<file path="src/rtl/alu_wb_buffer.sv">
`default_nettype none
// ============================================================================
// alu_wb_buffer : ordered U/V result FIFO feeding two register-file write ports
// Revision 1.0
// ============================================================================

package alu_wb_pkg;
  typedef struct packed {
    logic [31:0] data_buff;
    logic [4:0]  rd_buff;
    logic        wr_en;
    logic        valid;
    logic        is_instr2;
  } uv_buff_t;
endpackage

module alu_wb_buffer
  import alu_wb_pkg::*;
#(
  parameter int DEPTH = 4
) (
  input  logic                     i_clk,
  input  logic                     i_rst,
  input  logic                     i_flush,
  input  uv_buff_t                 i_u_pkg,
  input  uv_buff_t                 i_v_pkg,
  output logic                     o_buff_ready,
  input  logic                     i_wb_ready,
  output logic                     o_wb_valid,
  output logic                     o_wb_en0,
  output logic [4:0]               o_wb_rd0,
  output logic [31:0]              o_wb_data0,
  output logic                     o_wb_en1,
  output logic [4:0]               o_wb_rd1,
  output logic [31:0]              o_wb_data1,
  input  logic [4:0]               i_fwd_rs_a,
  input  logic [4:0]               i_fwd_rs_b,
  output logic                     o_fwd_hit_a,
  output logic [31:0]              o_fwd_data_a,
  output logic                     o_fwd_hit_b,
  output logic [31:0]              o_fwd_data_b,
  output logic [$clog2(DEPTH):0]   o_count
);

  localparam int AW = $clog2(DEPTH);

  typedef struct packed {
    logic        valid;
    logic        wr_en;
    logic [4:0]  rd;
    logic [31:0] data;
  } slot_t;

  slot_t          old_q [DEPTH];
  slot_t          yng_q [DEPTH];
  logic [AW-1:0]  wr_ptr_q, wr_ptr_d;
  logic [AW-1:0]  rd_ptr_q, rd_ptr_d;
  logic [AW:0]    count_q, count_d;

  logic  w_full, w_push, w_pop, w_swap;
  slot_t w_old, w_yng, w_head0, w_head1;

  assign w_full       = (count_q == (AW+1)'(DEPTH));
  assign o_buff_ready = ~w_full;
  assign o_wb_valid   = (count_q != '0);
  assign w_push       = (i_u_pkg.valid | i_v_pkg.valid) & ~w_full & ~i_flush;
  assign w_pop        = o_wb_valid & i_wb_ready;
  assign o_count      = count_q;

  // U is the older slot unless U is flagged as the second instruction and V is not.
  assign w_swap = i_u_pkg.is_instr2 & ~i_v_pkg.is_instr2;

  always_comb begin
    w_old = '0;
    w_yng = '0;
    if (w_swap) begin
      w_old = '{i_v_pkg.valid, i_v_pkg.wr_en, i_v_pkg.rd_buff, i_v_pkg.data_buff};
      w_yng = '{i_u_pkg.valid, i_u_pkg.wr_en, i_u_pkg.rd_buff, i_u_pkg.data_buff};
    end else begin
      w_old = '{i_u_pkg.valid, i_u_pkg.wr_en, i_u_pkg.rd_buff, i_u_pkg.data_buff};
      w_yng = '{i_v_pkg.valid, i_v_pkg.wr_en, i_v_pkg.rd_buff, i_v_pkg.data_buff};
    end
  end

  always_ff @(posedge i_clk) begin
    if (w_push) begin
      old_q[wr_ptr_q] <= w_old;
      yng_q[wr_ptr_q] <= w_yng;
    end
  end

  always_comb begin
    wr_ptr_d = wr_ptr_q;
    rd_ptr_d = rd_ptr_q;
    count_d  = count_q;
    if (w_push) wr_ptr_d = wr_ptr_q + 1'b1;
    if (w_pop)  rd_ptr_d = rd_ptr_q + 1'b1;
    case ({w_push, w_pop})
      2'b10:   count_d = count_q + 1'b1;
      2'b01:   count_d = count_q - 1'b1;
      default: count_d = count_q;
    endcase
  end

  always_ff @(posedge i_clk) begin
    if (i_rst | i_flush) begin
      wr_ptr_q <= '0;
      rd_ptr_q <= '0;
      count_q  <= '0;
    end else begin
      wr_ptr_q <= wr_ptr_d;
      rd_ptr_q <= rd_ptr_d;
      count_q  <= count_d;
    end
  end

  // Head outputs; on a same-register collision the younger write wins.
  always_comb begin
    w_head0    = '0;
    w_head1    = '0;
    o_wb_en0   = 1'b0;
    o_wb_en1   = 1'b0;
    o_wb_rd0   = '0;
    o_wb_rd1   = '0;
    o_wb_data0 = '0;
    o_wb_data1 = '0;
    if (o_wb_valid) begin
      w_head0    = old_q[rd_ptr_q];
      w_head1    = yng_q[rd_ptr_q];
      o_wb_en0   = w_head0.valid & w_head0.wr_en & (w_head0.rd != 5'd0);
      o_wb_en1   = w_head1.valid & w_head1.wr_en & (w_head1.rd != 5'd0);
      if (o_wb_en0 & o_wb_en1 & (w_head0.rd == w_head1.rd)) o_wb_en0 = 1'b0;
      o_wb_rd0   = w_head0.rd;
      o_wb_rd1   = w_head1.rd;
      o_wb_data0 = w_head0.data;
      o_wb_data1 = w_head1.data;
    end
  end

  // Walk oldest to youngest so later matches override earlier ones.
  always_comb begin
    logic [AW-1:0] idx;
    idx          = '0;
    o_fwd_hit_a  = 1'b0;
    o_fwd_data_a = '0;
    o_fwd_hit_b  = 1'b0;
    o_fwd_data_b = '0;
    for (int k = 0; k < DEPTH; k++) begin
      if ((AW+1)'(k) < count_q) begin
        idx = rd_ptr_q + AW'(k);
        if (i_fwd_rs_a != 5'd0) begin
          if (old_q[idx].valid & old_q[idx].wr_en & (old_q[idx].rd == i_fwd_rs_a)) begin
            o_fwd_hit_a  = 1'b1;
            o_fwd_data_a = old_q[idx].data;
          end
          if (yng_q[idx].valid & yng_q[idx].wr_en & (yng_q[idx].rd == i_fwd_rs_a)) begin
            o_fwd_hit_a  = 1'b1;
            o_fwd_data_a = yng_q[idx].data;
          end
        end
        if (i_fwd_rs_b != 5'd0) begin
          if (old_q[idx].valid & old_q[idx].wr_en & (old_q[idx].rd == i_fwd_rs_b)) begin
            o_fwd_hit_b  = 1'b1;
            o_fwd_data_b = old_q[idx].data;
          end
          if (yng_q[idx].valid & yng_q[idx].wr_en & (yng_q[idx].rd == i_fwd_rs_b)) begin
            o_fwd_hit_b  = 1'b1;
            o_fwd_data_b = yng_q[idx].data;
          end
        end
      end
    end
  end

endmodule
`default_nettype wire

</file>
<file path="config.mk">
export PLATFORM = ihp-sg13g2
export DESIGN_NAME = alu_wb_buffer
export DESIGN_NICKNAME = d
export VERILOG_FILES = /design/src/rtl/alu_wb_buffer.sv
export SDC_FILE = /design/constraint.sdc
export NUM_CORES = 1
export LEC_CHECK = 0
export ABC_AREA = 1
export BUFFER_PORTS_ARGS = -buffer_cell sg13g2_buf_2
export CAP_MARGIN = 20
export CORE_MARGIN = 20
export CORE_UTILIZATION = 40
export DETAILED_ROUTE_END_ITERATION = 7
export GPL_TIMING_DRIVEN = 0
export PLACE_DENSITY = 0.57
export SYNTH_ARGS = -nofsm -noshare
export SYNTH_HDL_FRONTEND = slang
export SYNTH_SLANG_ARGS = --single-unit
</file>
<file path="constraint.sdc">
create_clock -name i_clk -period 2.75 [get_ports i_clk]
set_input_delay 0.4125 -clock i_clk [delete_from_list [all_inputs] [get_ports i_clk]]
set_output_delay 0.4125 -clock i_clk [all_outputs]
set_load 0.02 [all_outputs]
</file>
<file path="ihp-sg13g2_excerpts/config.mk">
# From ihp-sg13g2/config.mk (excerpt)
# The design's config.mk overrides what is set with ?=.
export DONT_USE_CELLS += \
sg13g2_lgcp_1 \
sg13g2_sighold \
sg13g2_slgcp_1 \
sg13g2_dfrbp_2
export IO_PLACER_V ?= Metal2
export IO_PLACER_H ?= Metal3
export MIN_ROUTING_LAYER    ?= Metal2
export MAX_ROUTING_LAYER    ?= Metal5
</file>
<file path="ihp-sg13g2_excerpts/tech.lef">
# From ihp-sg13g2/lef/sg13g2_tech.lef (excerpt)
LAYER Metal2
  TYPE ROUTING ;
  DIRECTION VERTICAL ;
  PITCH 0.48 ;
  WIDTH 0.20 ;
END Metal2
LAYER Metal3
  TYPE ROUTING ;
  DIRECTION HORIZONTAL ;
  PITCH 0.42 ;
  WIDTH 0.20 ;
END Metal3
LAYER Metal4
  TYPE ROUTING ;
  DIRECTION VERTICAL ;
  PITCH 0.48 ;
  WIDTH 0.20 ;
END Metal4
LAYER Metal5
  TYPE ROUTING ;
  DIRECTION HORIZONTAL ;
  PITCH 0.42 ;
  WIDTH 0.20 ;
END Metal5
# From ihp-sg13g2/lef/sg13g2_stdcell.lef (excerpt)
SITE CoreSite
  CLASS CORE ;
  SIZE 0.48 BY 3.78 ;
END CoreSite
</file>
<file path="ihp-sg13g2_excerpts/setRC.tcl">
# From ihp-sg13g2/setRC.tcl (excerpt)
# Resistance in kohm and capacitance in pF, per um of wire. Final timing uses extracted values instead.
set_layer_rc -layer Metal2 -resistance 2.53519E-03 -capacitance 1.69121E-04
set_layer_rc -layer Metal3 -resistance 1.54329E-03 -capacitance 1.82832E-04
set_layer_rc -layer Metal4 -resistance 6.31424E-04 -capacitance 1.66454E-04
set_layer_rc -layer Metal5 -resistance 6.84051E-04 -capacitance 8.57431E-05
set_wire_rc -signal -resistance 2.07259E-03 -capacitance 1.73072E-04
set_wire_rc -clock -resistance 2.48603E-03 -capacitance 1.44812E-04
</file>
<file path="ihp-sg13g2_excerpts/cells.lib">
/* An excerpt, not the whole library; the values are those that the flow read. It holds, for a
   selection of cell families, the type with the most total area after synthesis of the first run.
   It also covers part of the worst setup path after layout of the first run. Delay tables are given
   for some arcs of that path, cut to the rows and columns near its slews and loads. Further tables
   are examples, with their first few index points only. Everything else is left out. */
/* ihp-sg13g2/lib/sg13g2_stdcell_typ_1p20V_25C.lib */
library (sg13g2_stdcell_typ_1p20V_25C) {
  delay_model : table_lookup;
  capacitive_load_unit (1,pf);
  leakage_power_unit : "1pW";
  time_unit : "1ns";
  voltage_unit : "1V";
  input_threshold_pct_fall : 50;
  input_threshold_pct_rise : 50;
  nom_temperature : 25;
  nom_voltage : 1.2;
  output_threshold_pct_fall : 50;
  output_threshold_pct_rise : 50;
  slew_lower_threshold_pct_fall : 20;
  slew_lower_threshold_pct_rise : 20;
  slew_upper_threshold_pct_fall : 80;
  slew_upper_threshold_pct_rise : 80;
  operating_conditions (sg13g2_stdcell_typ_1p20V_25C) {
    process : 1;
    temperature : 25;
    voltage : 1.2;
  }
  power_lut_template (POWER_7x7ds1) {
    variable_1 : input_transition_time;
    variable_2 : total_output_net_capacitance;
  }
  lu_table_template (TIMING_DELAY_7x7ds1) {
    variable_1 : input_net_transition;
    variable_2 : total_output_net_capacitance;
  }
  power_lut_template (passive_POWER_7x1ds1) {
    variable_1 : input_transition_time;
  }
  cell (sg13g2_a21oi_2) {
    area : 14.5152;
    pin (Y) {
      direction : "output";
      function : "!((A1*A2)+B1)";
      max_capacitance : 0.6;
      timing () {
        related_pin : "A2";
        timing_sense : negative_unate;
        timing_type : combinational;
        cell_fall (TIMING_DELAY_7x7ds1) {
          index_1 ("0.0186, 0.0966");
          index_2 ("0.001, 0.0468");
          values ( \
            "0.0407251, 0.137925", \
            "0.0687005, 0.175312" \
          );
        }
      }
    }
    pin (A1) {
      direction : "input";
      capacitance : 0.00581304;
      rise_capacitance : 0.00575811;
      fall_capacitance : 0.00586796;
    }
    pin (A2) {
      direction : "input";
      capacitance : 0.00608028;
      rise_capacitance : 0.00617136;
      fall_capacitance : 0.0059892;
    }
    pin (B1) {
      direction : "input";
      capacitance : 0.00564011;
      rise_capacitance : 0.00578165;
      fall_capacitance : 0.00549856;
    }
  }
  cell (sg13g2_dfrbpq_1) {
    area : 48.9888;
    cell_leakage_power : 510.516;
    pin (Q) {
      direction : "output";
      function : "IQ";
      max_capacitance : 0.3;
    }
    pin (CLK) {
      direction : "input";
      capacitance : 0.00276968;
      rise_capacitance : 0.00296935;
      fall_capacitance : 0.00253673;
      internal_power () {
        rise_power (passive_POWER_7x1ds1) {
          index_1 ("0.0186, 0.0966");
          values ( \
            "0.0110468, 0.0106605" \
          );
        }
      }
    }
    pin (D) {
      direction : "input";
      capacitance : 0.00141962;
      rise_capacitance : 0.00140953;
      fall_capacitance : 0.00142972;
    }
    pin (RESET_B) {
      direction : "input";
      capacitance : 0.00508666;
      rise_capacitance : 0.00509659;
      fall_capacitance : 0.00507838;
    }
    ff (IQ,IQN) {
      clear : "RESET_B'";
      clocked_on : "CLK";
      next_state : "D";
    }
  }
  cell (sg13g2_dfrbpq_2) {
    area : 50.8032;
    pin (Q) {
      direction : "output";
      function : "IQ";
      max_capacitance : 0.6;
      timing () {
        related_pin : "CLK";
        timing_sense : non_unate;
        timing_type : rising_edge;
        cell_fall (TIMING_DELAY_7x7ds1) {
          index_1 ("0.0186, 0.0966, 0.174");
          index_2 ("0.001, 0.0468, 0.078");
          values ( \
            "0.166796, 0.229169, 0.264228", \
            "0.204373, 0.266674, 0.301771", \
            "0.229688, 0.291984, 0.327085" \
          );
        }
      }
    }
    pin (CLK) {
      direction : "input";
      capacitance : 0.00277906;
      rise_capacitance : 0.00297907;
      fall_capacitance : 0.00254571;
    }
    pin (D) {
      direction : "input";
      capacitance : 0.00142328;
      rise_capacitance : 0.00141333;
      fall_capacitance : 0.00143324;
    }
    pin (RESET_B) {
      direction : "input";
      capacitance : 0.00513072;
      rise_capacitance : 0.00514108;
      fall_capacitance : 0.00512209;
    }
    ff (IQ,IQN) {
      clear : "RESET_B'";
      clocked_on : "CLK";
      next_state : "D";
    }
  }
  cell (sg13g2_inv_1) {
    area : 5.4432;
    pin (Y) {
      direction : "output";
      function : "!(A)";
      max_capacitance : 0.3;
      timing () {
        related_pin : "A";
        timing_sense : negative_unate;
        timing_type : combinational;
        cell_fall (TIMING_DELAY_7x7ds1) {
          index_1 ("0.0186, 0.0966");
          index_2 ("0.001, 0.0234");
          values ( \
            "0.0198838, 0.0721482", \
            "0.0396842, 0.11785" \
          );
        }
      }
    }
    pin (A) {
      direction : "input";
      capacitance : 0.00286745;
      rise_capacitance : 0.0029192;
      fall_capacitance : 0.00281571;
    }
  }
  cell (sg13g2_nand2_1) {
    area : 7.2576;
    cell_leakage_power : 81.2456;
    pin (Y) {
      direction : "output";
      function : "!(A*B)";
      max_capacitance : 0.3;
      internal_power () {
        related_pin : "B";
        rise_power (POWER_7x7ds1) {
          index_1 ("0.0186, 0.0966");
          index_2 ("0.001, 0.0234");
          values ( \
            "0.00191815, 0.00206323", \
            "0.00176814, 0.00192937" \
          );
        }
      }
    }
    pin (A) {
      direction : "input";
      capacitance : 0.00288593;
      rise_capacitance : 0.00292764;
      fall_capacitance : 0.00284422;
    }
    pin (B) {
      direction : "input";
      capacitance : 0.00297812;
      rise_capacitance : 0.00309603;
      fall_capacitance : 0.0028602;
    }
  }
  cell (sg13g2_nand3_1) {
    area : 9.072;
    pin (Y) {
      direction : "output";
      function : "!(A*B*C)";
      max_capacitance : 0.3;
      timing () {
        related_pin : "C";
        timing_sense : negative_unate;
        timing_type : combinational;
        cell_rise (TIMING_DELAY_7x7ds1) {
          index_1 ("0.0186, 0.0966, 0.174");
          index_2 ("0.001, 0.0234");
          values ( \
            "0.0313866, 0.0958941", \
            "0.0617536, 0.139592", \
            "0.0792797, 0.175198" \
          );
        }
      }
    }
    pin (A) {
      direction : "input";
      capacitance : 0.00287977;
      rise_capacitance : 0.00291574;
      fall_capacitance : 0.0028438;
    }
    pin (B) {
      direction : "input";
      capacitance : 0.00300949;
      rise_capacitance : 0.00311491;
      fall_capacitance : 0.00290407;
    }
    pin (C) {
      direction : "input";
      capacitance : 0.00297917;
      rise_capacitance : 0.00310025;
      fall_capacitance : 0.00285809;
    }
  }
  cell (sg13g2_o21ai_1) {
    area : 9.072;
    cell_leakage_power : 126.64;
    pin (Y) {
      direction : "output";
      function : "!((A1+A2)*B1)";
      max_capacitance : 0.3;
    }
    pin (A1) {
      direction : "input";
      capacitance : 0.00337155;
      rise_capacitance : 0.00346418;
      fall_capacitance : 0.00327892;
    }
    pin (A2) {
      direction : "input";
      capacitance : 0.0033406;
      rise_capacitance : 0.00352754;
      fall_capacitance : 0.00315366;
    }
    pin (B1) {
      direction : "input";
      capacitance : 0.00320963;
      rise_capacitance : 0.00329962;
      fall_capacitance : 0.00311964;
    }
  }
}
</file>
======== Word-level counts from Yosys, hierarchy flattened ========
Memory sizes are Yosys's and may differ from the RTL's. A register that Yosys moved wholly into a read port is not among the register bits.
Cells that the tools add are included.
storage, ports and cells
  register bits ........................... 7
  memory bits (writable) .................. 312
  bits of input ports ..................... 94
  output and inout bits ................... 147
  logic and storage cells ................. 158
  memories kept ........................... 2
operators by class
  add/subtract/negate cells ............... 6
  order comparisons ....................... 4
  equal/unequal tests ..................... 20
  muxes and demuxes ....................... 80
  bitwise operators ....................... 37
  reduce and logical (&&, ||, !) cells .... 6
memory list
  memory  words  width  read ports  clocked after Yosys merged registers in  wr ports  line  text
  old_q   4      39     4           1                                        1         54    slot_t old_q [DEPTH];
  yng_q   4      39     4           1                                        1         55    slot_t yng_q [DEPTH];
operators with widths
  kind                                                count
  2-to-1 mux 32 bit                                   34
  == test 5 bit                                       17
  2-to-1 mux 39 bit                                   2
  2-to-1 mux 1 bit                                    37
  bitwise AND 1 bit                                   32
  nonzero test 5 bit                                  4
  2-to-1 mux 5 bit                                    2
  2-to-1 mux 2 bit                                    4
  < comparator 1 x 3 -> 1 bit (first input constant)  2
  < comparator 2 x 3 -> 1 bit (first input constant)  2
  case mux 3 bit (2 select lines)                     1
  adder 2 x 1 -> 2 bit (second input constant)        2
  adder 2 bit (second input constant)                 2
  adder 3 x 1 -> 3 bit (second input constant)        1
  == test 3 bit (second input constant)               1
  inverter 1 bit                                      3
  nonzero test 3 bit                                  1
  subtractor 3 x 1 -> 3 bit (second input constant)   1
  == test 2 x 1 -> 1 bit (second input constant)      1
  == test 2 bit (second input constant)               1
  bitwise OR 1 bit                                    2
  nonzero test 2 bit                                  1

======== Depth between registers and ports, before layout ========
Gate-level depths: netlist of the first run.
  depth in word-level cells ............... 18
  depth in mapped cells ................... 22
  mapped depth without buffers ............ 18

======== Least setup slack after synthesis of the first run ========
OpenSTA, ideal clock, no wires.
  path type ............................... register to output
  start point ............................. register rd_ptr_q[0]
  end point ............................... output port o_fwd_data_b[31]
  arrival time ............................ 1.659 ns
  data required time ...................... 2.338 ns
  slack ................................... 0.679 ns
  cell stages (with the launch flop) ...... 20
  path buffers ............................ 8
  cells stage by stage .................... dfrbpq_1 -> buf_8 -> buf_16 -> buf_16 -> nor2_2 -> buf_8 -> nand2_1 -> o21ai_1 -> nor2_2 -> nand2_2 -> nand2_1 -> nor3_2 -> nand2_2 -> buf_8 -> a21oi_2 -> buf_4 -> buf_8 -> buf_16 -> a21oi_2 -> a21oi_1
on the way
  cells in the longest elaborated chain, start to end .. 16
  elaborated cells on any way between the ends .. 35
  classes of those cells .................. add/sub: 3; eq/ne: 6; mux: 12; bitwise: 12; memory: 2
ends and longest elaborated chain
  element                                                    line  text
  start: declaration                                         57    logic [AW-1:0] rd_ptr_q, rd_ptr_d;
  start signal: assignment                                   112   rd_ptr_q <= rd_ptr_d;
  adder 2 x 1 -> 2 bit                                       150   idx = rd_ptr_q + AW'(k);
  memory read (4 x 39 bit)                                   -
  == test 5 bit / bitwise AND 1 bit (equally long branches)  162   if (old_q[idx].valid & old_q[idx].wr_en & (old_q[idx].rd == i_fwd_rs_b)) begin
  bitwise AND 1 bit                                          162
  2-to-1 mux 32 bit                                          162
  2-to-1 mux 32 bit                                          166   if (yng_q[idx].valid & yng_q[idx].wr_en & (yng_q[idx].rd == i_fwd_rs_b)) begin
  2-to-1 mux 32 bit                                          161   if (i_fwd_rs_b != 5'd0) begin
  2-to-1 mux 32 bit                                          149   if ((AW+1)'(k) < count_q) begin
  2-to-1 mux 32 bit                                          162
  2-to-1 mux 32 bit                                          166
  2-to-1 mux 32 bit                                          161
  2-to-1 mux 32 bit                                          149
  2-to-1 mux 32 bit                                          162
  2-to-1 mux 32 bit                                          166
  2-to-1 mux 32 bit                                          161
  2-to-1 mux 32 bit (*)                                      149
  end: declaration                                           41    output logic [31:0] o_fwd_data_b,
Mark *: on every way between the ends. The rest lies on a longest branch, timed or not.

======== Worst setup path in the final report of the first run ========
  start point ............................. register rd_ptr_q[0]
  end point ............................... output port o_fwd_data_b[1]
Same word-level chain as after synthesis.

======== The excerpt's cells in the synthesized netlist of the first run ========
cells by type
  cell              count  area of all instances (um^2)
  dfrbpq_1          321    15725.4
  nand2_1           1268   9202.6
  o21ai_1           757    6867.5
  inv_1             382    2079.3
  nand3_1           185    1678.3
  a21oi_2           43     624.2
  other types (29)  1722   17853.6
  total             4678   54030.9

======== Worst setup path after layout of the first run, arc by arc ========
Extracted parasitics: loads include the wires, and delays are computed at the effective capacitance, not at the whole load.
start of the path
  path type ............................... register to output
  launch clock arrival .................... 0.2884 ns
arc by arc
  cell      timing arc  edge in and out  wire delay to the input (ns)  slew at the input (ns)  load (pF)  arc delay (ns)  arrival at the output (ns)
  dfrbpq_2  CLK to Q    rise to fall     0.0000                        0.0257                  0.0412     0.2241          0.5125
  buf_16    A to X      fall to fall     0.0010                        0.0760                  0.0318     0.0959          0.6094
  buf_16    A to X      fall to fall     0.0002                        0.0237                  0.0447     0.0731          0.6827
  buf_16    A to X      fall to fall     0.0012                        0.0241                  0.0434     0.0731          0.7570
  buf_16    A to X      fall to fall     0.0006                        0.0239                  0.0656     0.0768          0.8344
  buf_16    A to X      fall to fall     0.0014                        0.0276                  0.0302     0.0725          0.9084
  buf_16    A to X      fall to fall     0.0005                        0.0218                  0.0460     0.0724          0.9813
  buf_16    A to X      fall to fall     0.0015                        0.0243                  0.0349     0.0718          1.0545
  buf_1     A to X      fall to fall     0.0003                        0.0224                  0.0342     0.1334          1.1882
  buf_1     A to X      fall to fall     0.0002                        0.1112                  0.0575     0.2216          1.4101
  nand2_1   A to Y      fall to rise     0.0007                        0.1822                  0.0038     0.0686          1.4793
  inv_1     A to Y      rise to fall     0.0000                        0.0545                  0.0034     0.0358          1.5151
  a21oi_1   B1 to Y     fall to rise     0.0000                        0.0233                  0.0324     0.2314          1.7465
  o21ai_1   A2 to Y     rise to fall     0.0013                        0.2862                  0.0198     0.2076          1.9554
  nand3_1   C to Y      fall to rise     0.0005                        0.1616                  0.0038     0.0882          2.0440
  nand2_1   B to Y      rise to fall     0.0000                        0.0621                  0.0171     0.1202          2.1643
  a21oi_1   A2 to Y     fall to rise     0.0004                        0.1084                  0.0076     0.1261          2.2909
  nand2_1   A to Y      rise to fall     0.0001                        0.0920                  0.0128     0.1100          2.4010
  nand2_1   B to Y      fall to rise     0.0003                        0.0920                  0.0090     0.0795          2.4808
  a21oi_2   A2 to Y     rise to fall     0.0001                        0.0604                  0.0125     0.0813          2.5622
  buf_8     A to X      fall to fall     0.0002                        0.0574                  0.0228     0.0892          2.6515
end of the path
  arrival time ............................ 2.6519 ns
  data required time ...................... 2.3375 ns
  slack ................................... -0.3144 ns

==> results.json, run 1 <==
{
  "cts.htree.levels": 3,
  "grt.total_usage_pct": 20.1,
  "clock_latency_ns": 0.30,
  "fin_ws_ns": -0.314,
  "vias_per_cell": 6.68,
  "period_share_pct": 111,
  "grt_pass1_vias": 35500,
  "synth.ff_latch_count": 321,
  "min_path_cells": 1,
  "drv_slew": 0,
  "ant_nets": 0,
  "grt_pass1_wl_um": 346000,
  "p_per_area_mw_per_mm2": 247,
  "setup_viol": 66,
  "worstPathRequired_ns": 2.34,
  "outcome": "finished, violations left",
  "clk_pin_slew_ns": 0.03,
  "ys.flop_type": "dfrbpq_1",
  "cts_made_buffers": 50,
  "yosysWarningCount": 1,
  "swShare_pct": 31.5,
  "internal_power_mw": 12.4,
  "cts_hold_buf": 0,
  "fin_total_pwr_mw": 18.1,
  "core-area_sq_mm": 0.133,
  "holdWs_ns": 0.321,
  "drive_gt1_share_pct": 21.6,
  "worstMarginPinSlew_ns": 0.528,
  "pwr-share-comb_pct": 32.2,
  "vdd.ir_drop.worst_v": 0.0120,
  "worstSetupPathType": "reg2out",
  "synthTopCellsByCount": "nand2_1, o21ai_1, inv_1",
  "first_pass_iters": 5,
  "rsz0062_at_grt": "true",
  "clock.fmax_mhz": 326,
  "drc": 0,
  "end_kind": "primary output",
  "drtIter0Drc": 4797,
  "syn_to_final_growth_pct": 35.3,
  "hold_class": "reg2reg",
  "post_drt_wl_per_cell_um": 45.3,
  "startpoint_type": "flip-flop",
  "io_pins": 241,
  "crit_path_start": "rd_ptr_q[0]$_SDFFE_PP0P_",
  "timing_hold_violations_final": 0,
  "synth_area_leaders": "dfrbpq_1, nand2_1, o21ai_1, a21oi_1, mux2_1",
  "antenna_found_initial": 1,
  "final_util_pct": 54.9,
  "synth_top_area_share_pct": 29.1,
  "synth.cell_area_sq_mm": 0.0540,
  "drt-total-wl_um": 266000,
  "synth.most_common_cell": "nand2_1",
  "worstHoldEndpoint": "yng_q[3][37]$_DFFE_PP_",
  "period_minus_slack_ns": 3.06,
  "drv_fanout": 0,
  "synth_area_leader_cell": "dfrbpq_1",
  "routabilityCongestion": 0.583,
  "num_tap_cells": 0,
  "yosysSeqAreaShare_pct": 29.1,
  "fin_nets": 5965,
  "reg2reg_depth": 14,
  "p_seq_share_pct": 41.6,
  "reg2reg_to": "yng_q[1][34]$_DFFE_PP_",
  "final.setup_skew_ns": 0.0188,
  "dieArea_sq_mm": 0.166,
  "critPathMaxFanout": 8,
  "p_switching_mw": 5.69,
  "p_leak_nw": 4280,
  "cts.sinks": 321,
  "grt-ovfl-total": 0,
  "hp-start": "yng_q[3][37]$_DFFE_PP_",
  "die_w_um": 408,
  "synthCells": 4678,
  "clock_power_share_pct": 26.2,
  "grt_max_degree": 9,
  "cts_tree": "built",
  "die_h_um": 408,
  "clockBufferDepth": 3,
  "r2r_slack_ns": 0.22,
  "rr_startpoint": "o_count[0]$_SDFFE_PP0P_",
  "vias": 39300,
  "start_util_pct": 40.6,
  "yosys.cell_types.count": 35,
  "port-buffer-count": 230,
  "rows": 96,
  "crit_arrival_ns": 2.65,
  "drv_cap": 0,
  "slew_headroom_pct": 79.0,
  "dpl.hpwl_um": 225000,
  "violations": "setup timing",
  "avgSynthCellArea_sq_um": 11.6,
  "root_buffer": "buf_16"
}
==> power groups by stage <==
| stage | Clock (mW) | Combinational [mW] | Sequential [mW] |
|---|---|---|---|
| 6_report | 4.73 | 5.82 | 7.53 |
| 5_1_grt | 4.82 | 6.07 | 7.57 |
| 4_1_cts | 4.66 | 5.45 | 7.50 |
| 3_5_place_dp | 0 | 4.86 | 7.55 |
| 3_3_place_gp | 0 | 4.65 | 7.54 |
| 2_1_floorplan | 0 | 2.91 | 7.45 |
==> how the worst max path moves through the flow <==
| stage | endpoint |
|---|---|
| after floorplan | o_fwd_data_b[31] |
| after detailed placement | o_fwd_data_a[10] |
| after CTS | o_fwd_data_b[29] |
| after global placement | yng_q[3][37]$_DFFE_PP_ |
| after global routing | o_fwd_hit_a |
| final | o_fwd_data_b[1] |
==> timing repair <==
item	CTS	global route
pin swaps	282	110
endpoints found under the hold margin	0	0
endpoints found under the setup margin	223	127
resized for setup	875	141
setup buffers	233	42
==> stage by stage <==
stage | instance area, sq um | TNS (ns) | setup WS, ns | cells
after global placement | 58400 | -10.78 | -0.267 | 5228
after global routing | 73100 | -25.86 | -0.441 | 5878
after floorplan | 56400 | 0 | 0.679 | 4998
final | 73100 | -14.80 | -0.314 | 5879
after CTS | 71800 | -17.31 | -0.321 | 5844
after detailed placement | 60900 | -167.66 | -1.56 | 5562
==> metal layers <==
metal / global-route usage [%] / wire length [um] / share of wire [%]
Metal4: 5.30 / 40900 / 15
Metal3: 33.6 / 122000 / 46
Metal5: 0.834 / 4910 / 1.8
Metal2: 41.8 / 98200 / 37
==> area by class of cell <==
class                           instances  area (sq um)
Fill cell                            7895         60100
Multi-Input combinational cell       3491         32200
Sequential cell                       321         15700
Timing Repair Buffer                  824         11700
Buffer                                471          6280
Clock buffer                           58          2630
Tie cell                              321          2330
Inverter                              391          2190
Clock inverter                          1          5.44
Antenna cell                            1          5.44
==> sequential cells by signal, indices dropped and copies added (netlist names), named ones only <==
signal    count
yng_q       156
wr_ptr_q      2
old_q       156
rd_ptr_q      2
o_count       3
==> layout by cell type, fill, tap and decap left out, drive strengths merged <==
cell / n
a21o: 16
a21oi: 369
a221oi: 10
a22oi: 98
and2: 75
and3: 4
antennanp: 1
buf: 1353
dfrbpq: 321
inv: 392
mux2: 128
nand2: 1290
nand2b: 85
nand3: 185
nand3b: 19
nand4: 4
nor2: 308
nor2b: 77
nor3: 11
nor4: 2
o21ai: 757
tiehi: 321
xnor2: 51
xor2: 2
==> worst max-delay path, cell delays in order, from the launching register on <==
cell      delay, ns
dfrbpq_2       0.22
buf_16         0.10
buf_16         0.07
buf_16         0.07
buf_16         0.08
buf_16         0.07
buf_16         0.07
buf_16         0.07
buf_1          0.13
buf_1          0.22
nand2_1        0.07
inv_1          0.04
a21oi_1        0.23
o21ai_1        0.21
nand3_1        0.09
nand2_1        0.12
a21oi_1        0.13
nand2_1        0.11
nand2_1        0.08
a21oi_2        0.08
buf_8          0.09
==> cell families (layout without fill, tap and decap cells) <==
kind of cell | count (synthesis) | after routing | share of synthesized area [%]
DFF | 321 | 321 | 29.1
AOI/OAI and AO/OA | 1250 | 1250 | 22.0
buffers and inverters | 865 | 1745 | 13.5
and+or+nand+nor | 2060 | 2060 | 29.7
other | 1 | 322 | 0.0134
xor gates and xnor gates | 53 | 53 | 1.42
muxes | 128 | 128 | 4.30
(Power assumes the default switching activity.)
==> run 2: changes to the inputs <==
--- a/config.mk
+++ b/config.mk
@@ -8,11 +8,12 @@
 export ABC_AREA = 1
 export BUFFER_PORTS_ARGS = -buffer_cell sg13g2_buf_2
 export CAP_MARGIN = 20
-export CORE_MARGIN = 20
+export CORE_MARGIN = 30
 export CORE_UTILIZATION = 40
 export DETAILED_ROUTE_END_ITERATION = 7
 export GPL_TIMING_DRIVEN = 0
 export PLACE_DENSITY = 0.57
+export RECOVER_POWER = 100
 export SYNTH_ARGS = -nofsm -noshare
 export SYNTH_HDL_FRONTEND = slang
 export SYNTH_SLANG_ARGS = --single-unit
==> run 2 against run 1 <==
The run still ends with setup timing unresolved. Power shrank 0.17%. Design area shrank 0.87%. Sequential share of layout area grew 0.19 points. Global-route usage shrank 1.8 points. Hold slack lost 0.0034 ns. Sequential power is essentially flat. Register-to-register slack lost 0.17 ns. Maximum frequency shrank 0.57%. Critical endpoint is now yng_q[1][35]$_DFFE_PP_. Die area grew 10%. Combinational power shrank 1%. Cell count shrank 0.24%. Clock power grew 1%.
==> results.json, run 2 (same netlist as run 1, synthesis figures left out) <==
{
  "dieArea_sq_mm": 0.183,
  "grt.total_usage_pct": 18.2,
  "ant_nets": 0,
  "path_buf_inv": 8,
  "cts.sinks": 321,
  "drc": 0,
  "routabilityCongestion": 0.573,
  "clk_pin_slew_ns": 0.03,
  "holdWs_ns": 0.318,
  "grt-ovfl-total": 0,
  "rows": 97,
  "cp_slowest_stage_delay_ns": 0.45,
  "crit_path_start": "i_v_pkg[1]",
  "drtIter0Drc": 4907,
  "timing_hold_violations_final": 0,
  "startpoint_type": "input port",
  "start_util_pct": 40.1,
  "worstPathRequired_ns": 2.91,
  "post_drt_wl_per_cell_um": 45.7,
  "setup_tns_ns": -45.12,
  "final_common_cell": "nand2_1",
  "dpl.hpwl_um": 227000,
  "critPathSlowestCell": "nand2_1",
  "clock_latency_ns": 0.30,
  "vdd.ir_drop.worst_v": 0.0120,
  "num_tap_cells": 0,
  "seq_area_sq_mm": 0.0157,
  "slew_headroom_pct": 71.7,
  "drive_gt1_share_pct": 22.0,
  "die_w_um": 428,
  "critPathMaxFanout": 8,
  "diodes": 0,
  "multi_input_area_sq_mm": 0.0323,
  "drv_cap": 0,
  "cpLargestDelayFamily": "buffers and inverters",
  "core-area_sq_mm": 0.135,
  "worstSetupPathType": "in2reg",
  "period_share_pct": 112,
  "path_cells": "buf_1 -> inv_1 -> a21oi_1 -> nand2_1 -> inv_1 -> nand2_1 -> nor2_1 -> buf_2 -> buf_4 -> buf_2 -> buf_2 -> buf_1 -> nand2_1 -> o21ai_1",
  "hold_class": "reg2reg",
  "fin_nets": 5952,
  "root_buffer": "buf_16",
  "dp.cells": 5562,
  "final.setup_skew_ns": 0.0128,
  "fin_ws_ns": -0.332,
  "worstMarginPinSlew_ns": 0.710,
  "clockBufferDepth": 3,
  "violations": "setup timing",
  "final_util_pct": 53.8,
  "io_pins": 241,
  "antenna_found_initial": 0,
  "rsz0062_at_grt": "true",
  "clock.fmax_mhz": 324,
  "fin_total_pwr_mw": 18.1,
  "crit_arrival_ns": 3.24,
  "fill_cells": 8046,
  "grt_pass1_vias": 35400,
  "vias_per_cell": 6.73,
  "rr_startpoint": "o_count[0]$_SDFFE_PP0P_",
  "outcome": "finished, violations left",
  "period_minus_slack_ns": 3.08,
  "port-buffer-count": 230,
  "drt-total-wl_um": 268000,
  "grt_max_degree": 9,
  "syn_to_final_growth_pct": 34.1,
  "p_leak_nw": 4390,
  "cts.htree.levels": 3,
  "end_kind": "flip-flop",
  "cts_tree": "built",
  "drv_fanout": 0,
  "layout.cells.non_filler": 5865,
  "final_cell_mix": "nand2_1, o21ai_1, buf_1",
  "grt_pass1_wl_um": 346000,
  "cts_made_buffers": 50,
  "setup_viol": 248,
  "p_per_area_mw_per_mm2": 249,
  "drv_slew": 0,
  "die_h_um": 428,
  "hp-start": "yng_q[3][37]$_DFFE_PP_",
  "vias": 39500,
  "first_pass_iters": 5
}
## run 2: cell types whose count changed in the layout (fill, tap and decap cells not counted), sizes merged
cell and change:
antennanp -1, buf -13
## run 2: final cells by class
| cell class | count | share of cell area [%] |
|---|---|---|
| Multi-Input combinational cell | 3491 | 44.5 |
| Sequential cell | 321 | 21.7 |
| Timing Repair Buffer | 813 | 15.8 |
| Buffer | 469 | 8.09 |
| Clock buffer | 58 | 3.63 |
| Tie cell | 321 | 3.21 |
| Inverter | 391 | 3.04 |
| Clock inverter | 1 | 0.0100 |
## run 2: final timing paths
check | end | slack (ns) | cells past startpoint
worst min register to register | yng_q[3][37]$_DFFE_PP_ | 0.32 | 1
worst min-delay path | yng_q[3][37]$_DFFE_PP_ | 0.32 | 1
worst max-delay path | yng_q[1][35]$_DFFE_PP_ | -0.33 | 14
worst max register to register | yng_q[1][35]$_DFFE_PP_ | 0.05 | 14
## run 2: layer usage
layer   track usage, %  up-vias  wire, um
Metal5           0.944        -      5660
Metal2            37.5    18500     98700
Metal1               -    17400         -
Metal3            30.3     3320    121000
Metal4            5.29      293     42700
## run 2: stage by stage
| step | instance area, sq um | worst slack [ns] |
|---|---|---|
| final | 72500 | -0.332 |
| after global routing | 72500 | -0.500 |
| after CTS | 69700 | -0.366 |
| after floorplan | 56400 | 0.679 |
| after detailed placement | 60900 | -1.51 |
| after global placement | 58400 | -0.230 |
## run 2: timing repair
item	CTS	global route
gates cloned	0	0
setup buffers	181	78
pin swaps	215	170
hold buffers	0	0
setup endpoints to repair	211	132
gates resized for setup	668	356
## run 2: where the power goes
| group | internal (mW) | switching [mW] |
|---|---|---|
| clock network | 3.07 | 1.70 |
| registers | 7.20 | 0.321 |
| logic | 2.10 | 3.66 |
| total | 12.4 | 5.68 |
==> run 3: changes to the inputs <==
--- a/config.mk
+++ b/config.mk
@@ -9,10 +9,10 @@
 export BUFFER_PORTS_ARGS = -buffer_cell sg13g2_buf_2
 export CAP_MARGIN = 20
 export CORE_MARGIN = 30
-export CORE_UTILIZATION = 40
+export CORE_UTILIZATION = 45
 export DETAILED_ROUTE_END_ITERATION = 7
 export GPL_TIMING_DRIVEN = 0
-export PLACE_DENSITY = 0.57
+export PLACE_DENSITY_LB_ADDON = 0.08
 export RECOVER_POWER = 100
 export SYNTH_ARGS = -nofsm -noshare
 export SYNTH_HDL_FRONTEND = slang
==> run 3 against run 2 <==
The flow still finishes with violations (setup timing). Non-clock buffer count down 14. First-iteration DRC count up 1.5%. Register-to-register slack worse by 0.33 ns. Critical endpoint is now o_fwd_data_b[20]. Sequential power about the same. Sequential share of layout area about the same. Clock skew up 0.0028 ns.
==> results.json, run 3 (same netlist as run 1, synthesis figures left out) <==
{
  "clock_power_share_pct": 26.1,
  "crit_arrival_ns": 2.79,
  "violations": "setup timing",
  "die_w_um": 407,
  "core-area_sq_mm": 0.119,
  "first_pass_iters": 5,
  "drtIter0Drc": 4982,
  "startpoint_type": "flip-flop",
  "outcome": "finished, violations left",
  "io_pins": 241,
  "vias_per_cell": 6.80,
  "dpl-instance-area_sq_mm": 0.0609,
  "diodes": 0,
  "multi_input_area_sq_mm": 0.0320,
  "antenna_found_initial": 0,
  "swShare_pct": 31.6,
  "seq_area_sq_mm": 0.0157,
  "worstSetupPathType": "reg2out",
  "drt-total-wl_um": 266000,
  "rr_startpoint": "o_count[1]$_SDFFE_PP0P_",
  "path_buf_inv": 13,
  "end_kind": "primary output",
  "dpl_worst_slack_ns": -1.56,
  "design_area_sq_mm": 0.0723,
  "internal_power_mw": 12.4,
  "drive_gt1_share_pct": 20.2,
  "hold_class": "reg2reg",
  "clock.fmax_mhz": 313,
  "drv_cap": 0,
  "drv_fanout": 0,
  "die_h_um": 407,
  "p_switching_mw": 5.70,
  "cp_slowest_stage_delay_ns": 0.31,
  "start_util_pct": 45.4,
  "post_drt_wl_per_cell_um": 45.5,
  "worstPathRequired_ns": 2.34,
  "worstMarginPinSlew_ns": 0.541,
  "slew_headroom_pct": 78.4,
  "setup_viol": 152,
  "fin_total_pwr_mw": 18.1,
  "p_leak_nw": 3440,
  "vias": 39800,
  "final_cell_mix": "nand2_1, o21ai_1, buf_1",
  "dpl.hpwl_um": 222000,
  "path_cells": "buf_8 -> buf_16 -> buf_8 -> buf_16 -> buf_16 -> buf_16 -> buf_16 -> buf_2 -> buf_2 -> buf_1 -> buf_2 -> o21ai_1 -> nand2_1 -> inv_1 -> nand3_1 -> nand2_1 -> nand3_1 -> nand2_1 -> nand2_1 -> a21oi_1 -> buf_2",
  "clockBufferDepth": 3,
  "clock_latency_ns": 0.30,
  "fill_cells": 6746,
  "period_minus_slack_ns": 3.20,
  "rsz0062_at_grt": "true",
  "path_depth": 21,
  "critPathSlowestCell": "nand2_1",
  "crit_top_cell": "buf_16",
  "port-buffer-count": 230,
  "cts.htree.levels": 3,
  "rows": 91,
  "syn_to_final_growth_pct": 33.8,
  "timing_hold_violations_final": 0,
  "fin_ws_ns": -0.448,
  "routabilityCongestion": 0.566,
  "reg2reg_to": "yng_q[1][35]$_DFFE_PP_",
  "cpLargestDelayFamily": "buffers and inverters",
  "r2r_slack_ns": -0.28,
  "reg2reg_depth": 14,
  "final_common_cell": "nand2_1",
  "root_buffer": "buf_16",
  "grt_pass1_wl_um": 347000,
  "grt.total_usage_pct": 20.1,
  "clk_pin_slew_ns": 0.03,
  "vdd.ir_drop.worst_v": 0.0145,
  "ant_nets": 0,
  "period_share_pct": 116,
  "num_tap_cells": 0,
  "drc": 0,
  "final.setup_skew_ns": 0.0156,
  "cts.sinks": 321,
  "critPathMaxFanout": 8,
  "drv_slew": 0,
  "pwr-share-comb_pct": 32.3,
  "grt-ovfl-total": 0,
  "p_seq_share_pct": 41.6,
  "worstSetupEndpoint": "o_fwd_data_b[20]",
  "cts_hold_buf": 0,
  "cts_tree": "built",
  "cts_made_buffers": 50,
  "p_per_area_mw_per_mm2": 250,
  "fin_nets": 5938,
  "grt_max_degree": 9,
  "grt_pass1_vias": 36000,
  "dieArea_sq_mm": 0.165
}
[run 3: cell types whose count changed in the layout (fill, tap and decap cells not counted), moves of 5 or more]
cell / before / now
a21oi_1: 239 / 254
a21oi_2: 130 / 115
buf_1: 456 / 483
buf_16: 127 / 135
buf_2: 389 / 354
buf_4: 149 / 130
buf_8: 219 / 224
nand2_1: 1081 / 1133
nand2_2: 209 / 157
[run 3: metrics by stage]
stage | hold WS [ns] | setup TNS (ns) | utilization (%) | cells
after floorplan | 0.299 | 0 | - | 4998
after global placement | 0.311 | -10.54 | 49.1 | 5228
after detailed placement | 0.313 | -178.71 | 51.1 | 5562
after CTS | 0.320 | -18.62 | 59.8 | 5831
after global routing | 0.335 | -49.67 | 60.7 | 5852
final | 0.317 | -32.36 | 60.7 | 5852
[run 3: worst min path at each step]
stage	start	endpoint	slack [ns]	cells past startpoint
finish	yng_q[3][37]$_DFFE_PP_	yng_q[3][37]$_DFFE_PP_	0.32	1
global route	yng_q[3][37]$_DFFE_PP_	yng_q[3][37]$_DFFE_PP_	0.33	1
CTS	yng_q[3][37]$_DFFE_PP_	yng_q[3][37]$_DFFE_PP_	0.32	1
detailed placement	yng_q[3][37]$_DFFE_PP_	yng_q[3][37]$_DFFE_PP_	0.31	1
global placement	yng_q[3][37]$_DFFE_PP_	yng_q[3][37]$_DFFE_PP_	0.31	1
floorplan	yng_q[3][37]$_DFFE_PP_	yng_q[3][37]$_DFFE_PP_	0.30	1
[run 3: worst register-to-register path: stages, from the launching register on]
cell and delay, ns:
dfrbpq_1 0.18, buf_1 0.12, nor2_1 0.06, nand2_1 0.05
nand2_1 0.26, inv_1 0.33, nand2_1 0.16, nor2_1 0.08
buf_1 0.21, buf_1 0.30, buf_2 0.29, buf_1 0.26
buf_1 0.41, nand2_1 0.12, o21ai_1 0.05
[run 3: area by class of cell]
type,instances,share of cell area (%)
plain buffers,470,8.41
clock buffers,58,3.64
clock inverters,2,0.0151
inverters,391,3.07
multi-input cells,3491,44.3
flip-flops and latches,321,21.7
tie cells,321,3.22
repair buffers,798,15.6
[run 3: power by group through the flow]
stage	clock, mW	sequential [mW]	combinational (mW)
6_report	4.72	7.52	5.83
5_1_grt	4.81	7.57	6.02
4_1_cts	4.63	7.50	5.42
3_5_place_dp	0	7.54	4.86
3_3_place_gp	0	7.52	4.65
2_1_floorplan	0	7.45	2.91
[run 3: what timing repair did]
action,4_1_cts,5_1_grt
resized for setup,819,148
endpoints found under the hold margin,0,0
pin swaps,241,105
setup endpoints to repair,225,127
setup buffers,212,28
[run 3: per-layer routing]
| layer | track usage [%] | routed length (um) | vias to the layer above |
|---|---|---|---|
| Metal1 | - | - | 17400 |
| Metal2 | 40.6 | 93600 | 18200 |
| Metal3 | 33.5 | 120000 | 3743 |
| Metal4 | 5.58 | 43500 | 434 |
| Metal5 | 1.71 | 8930 | - |
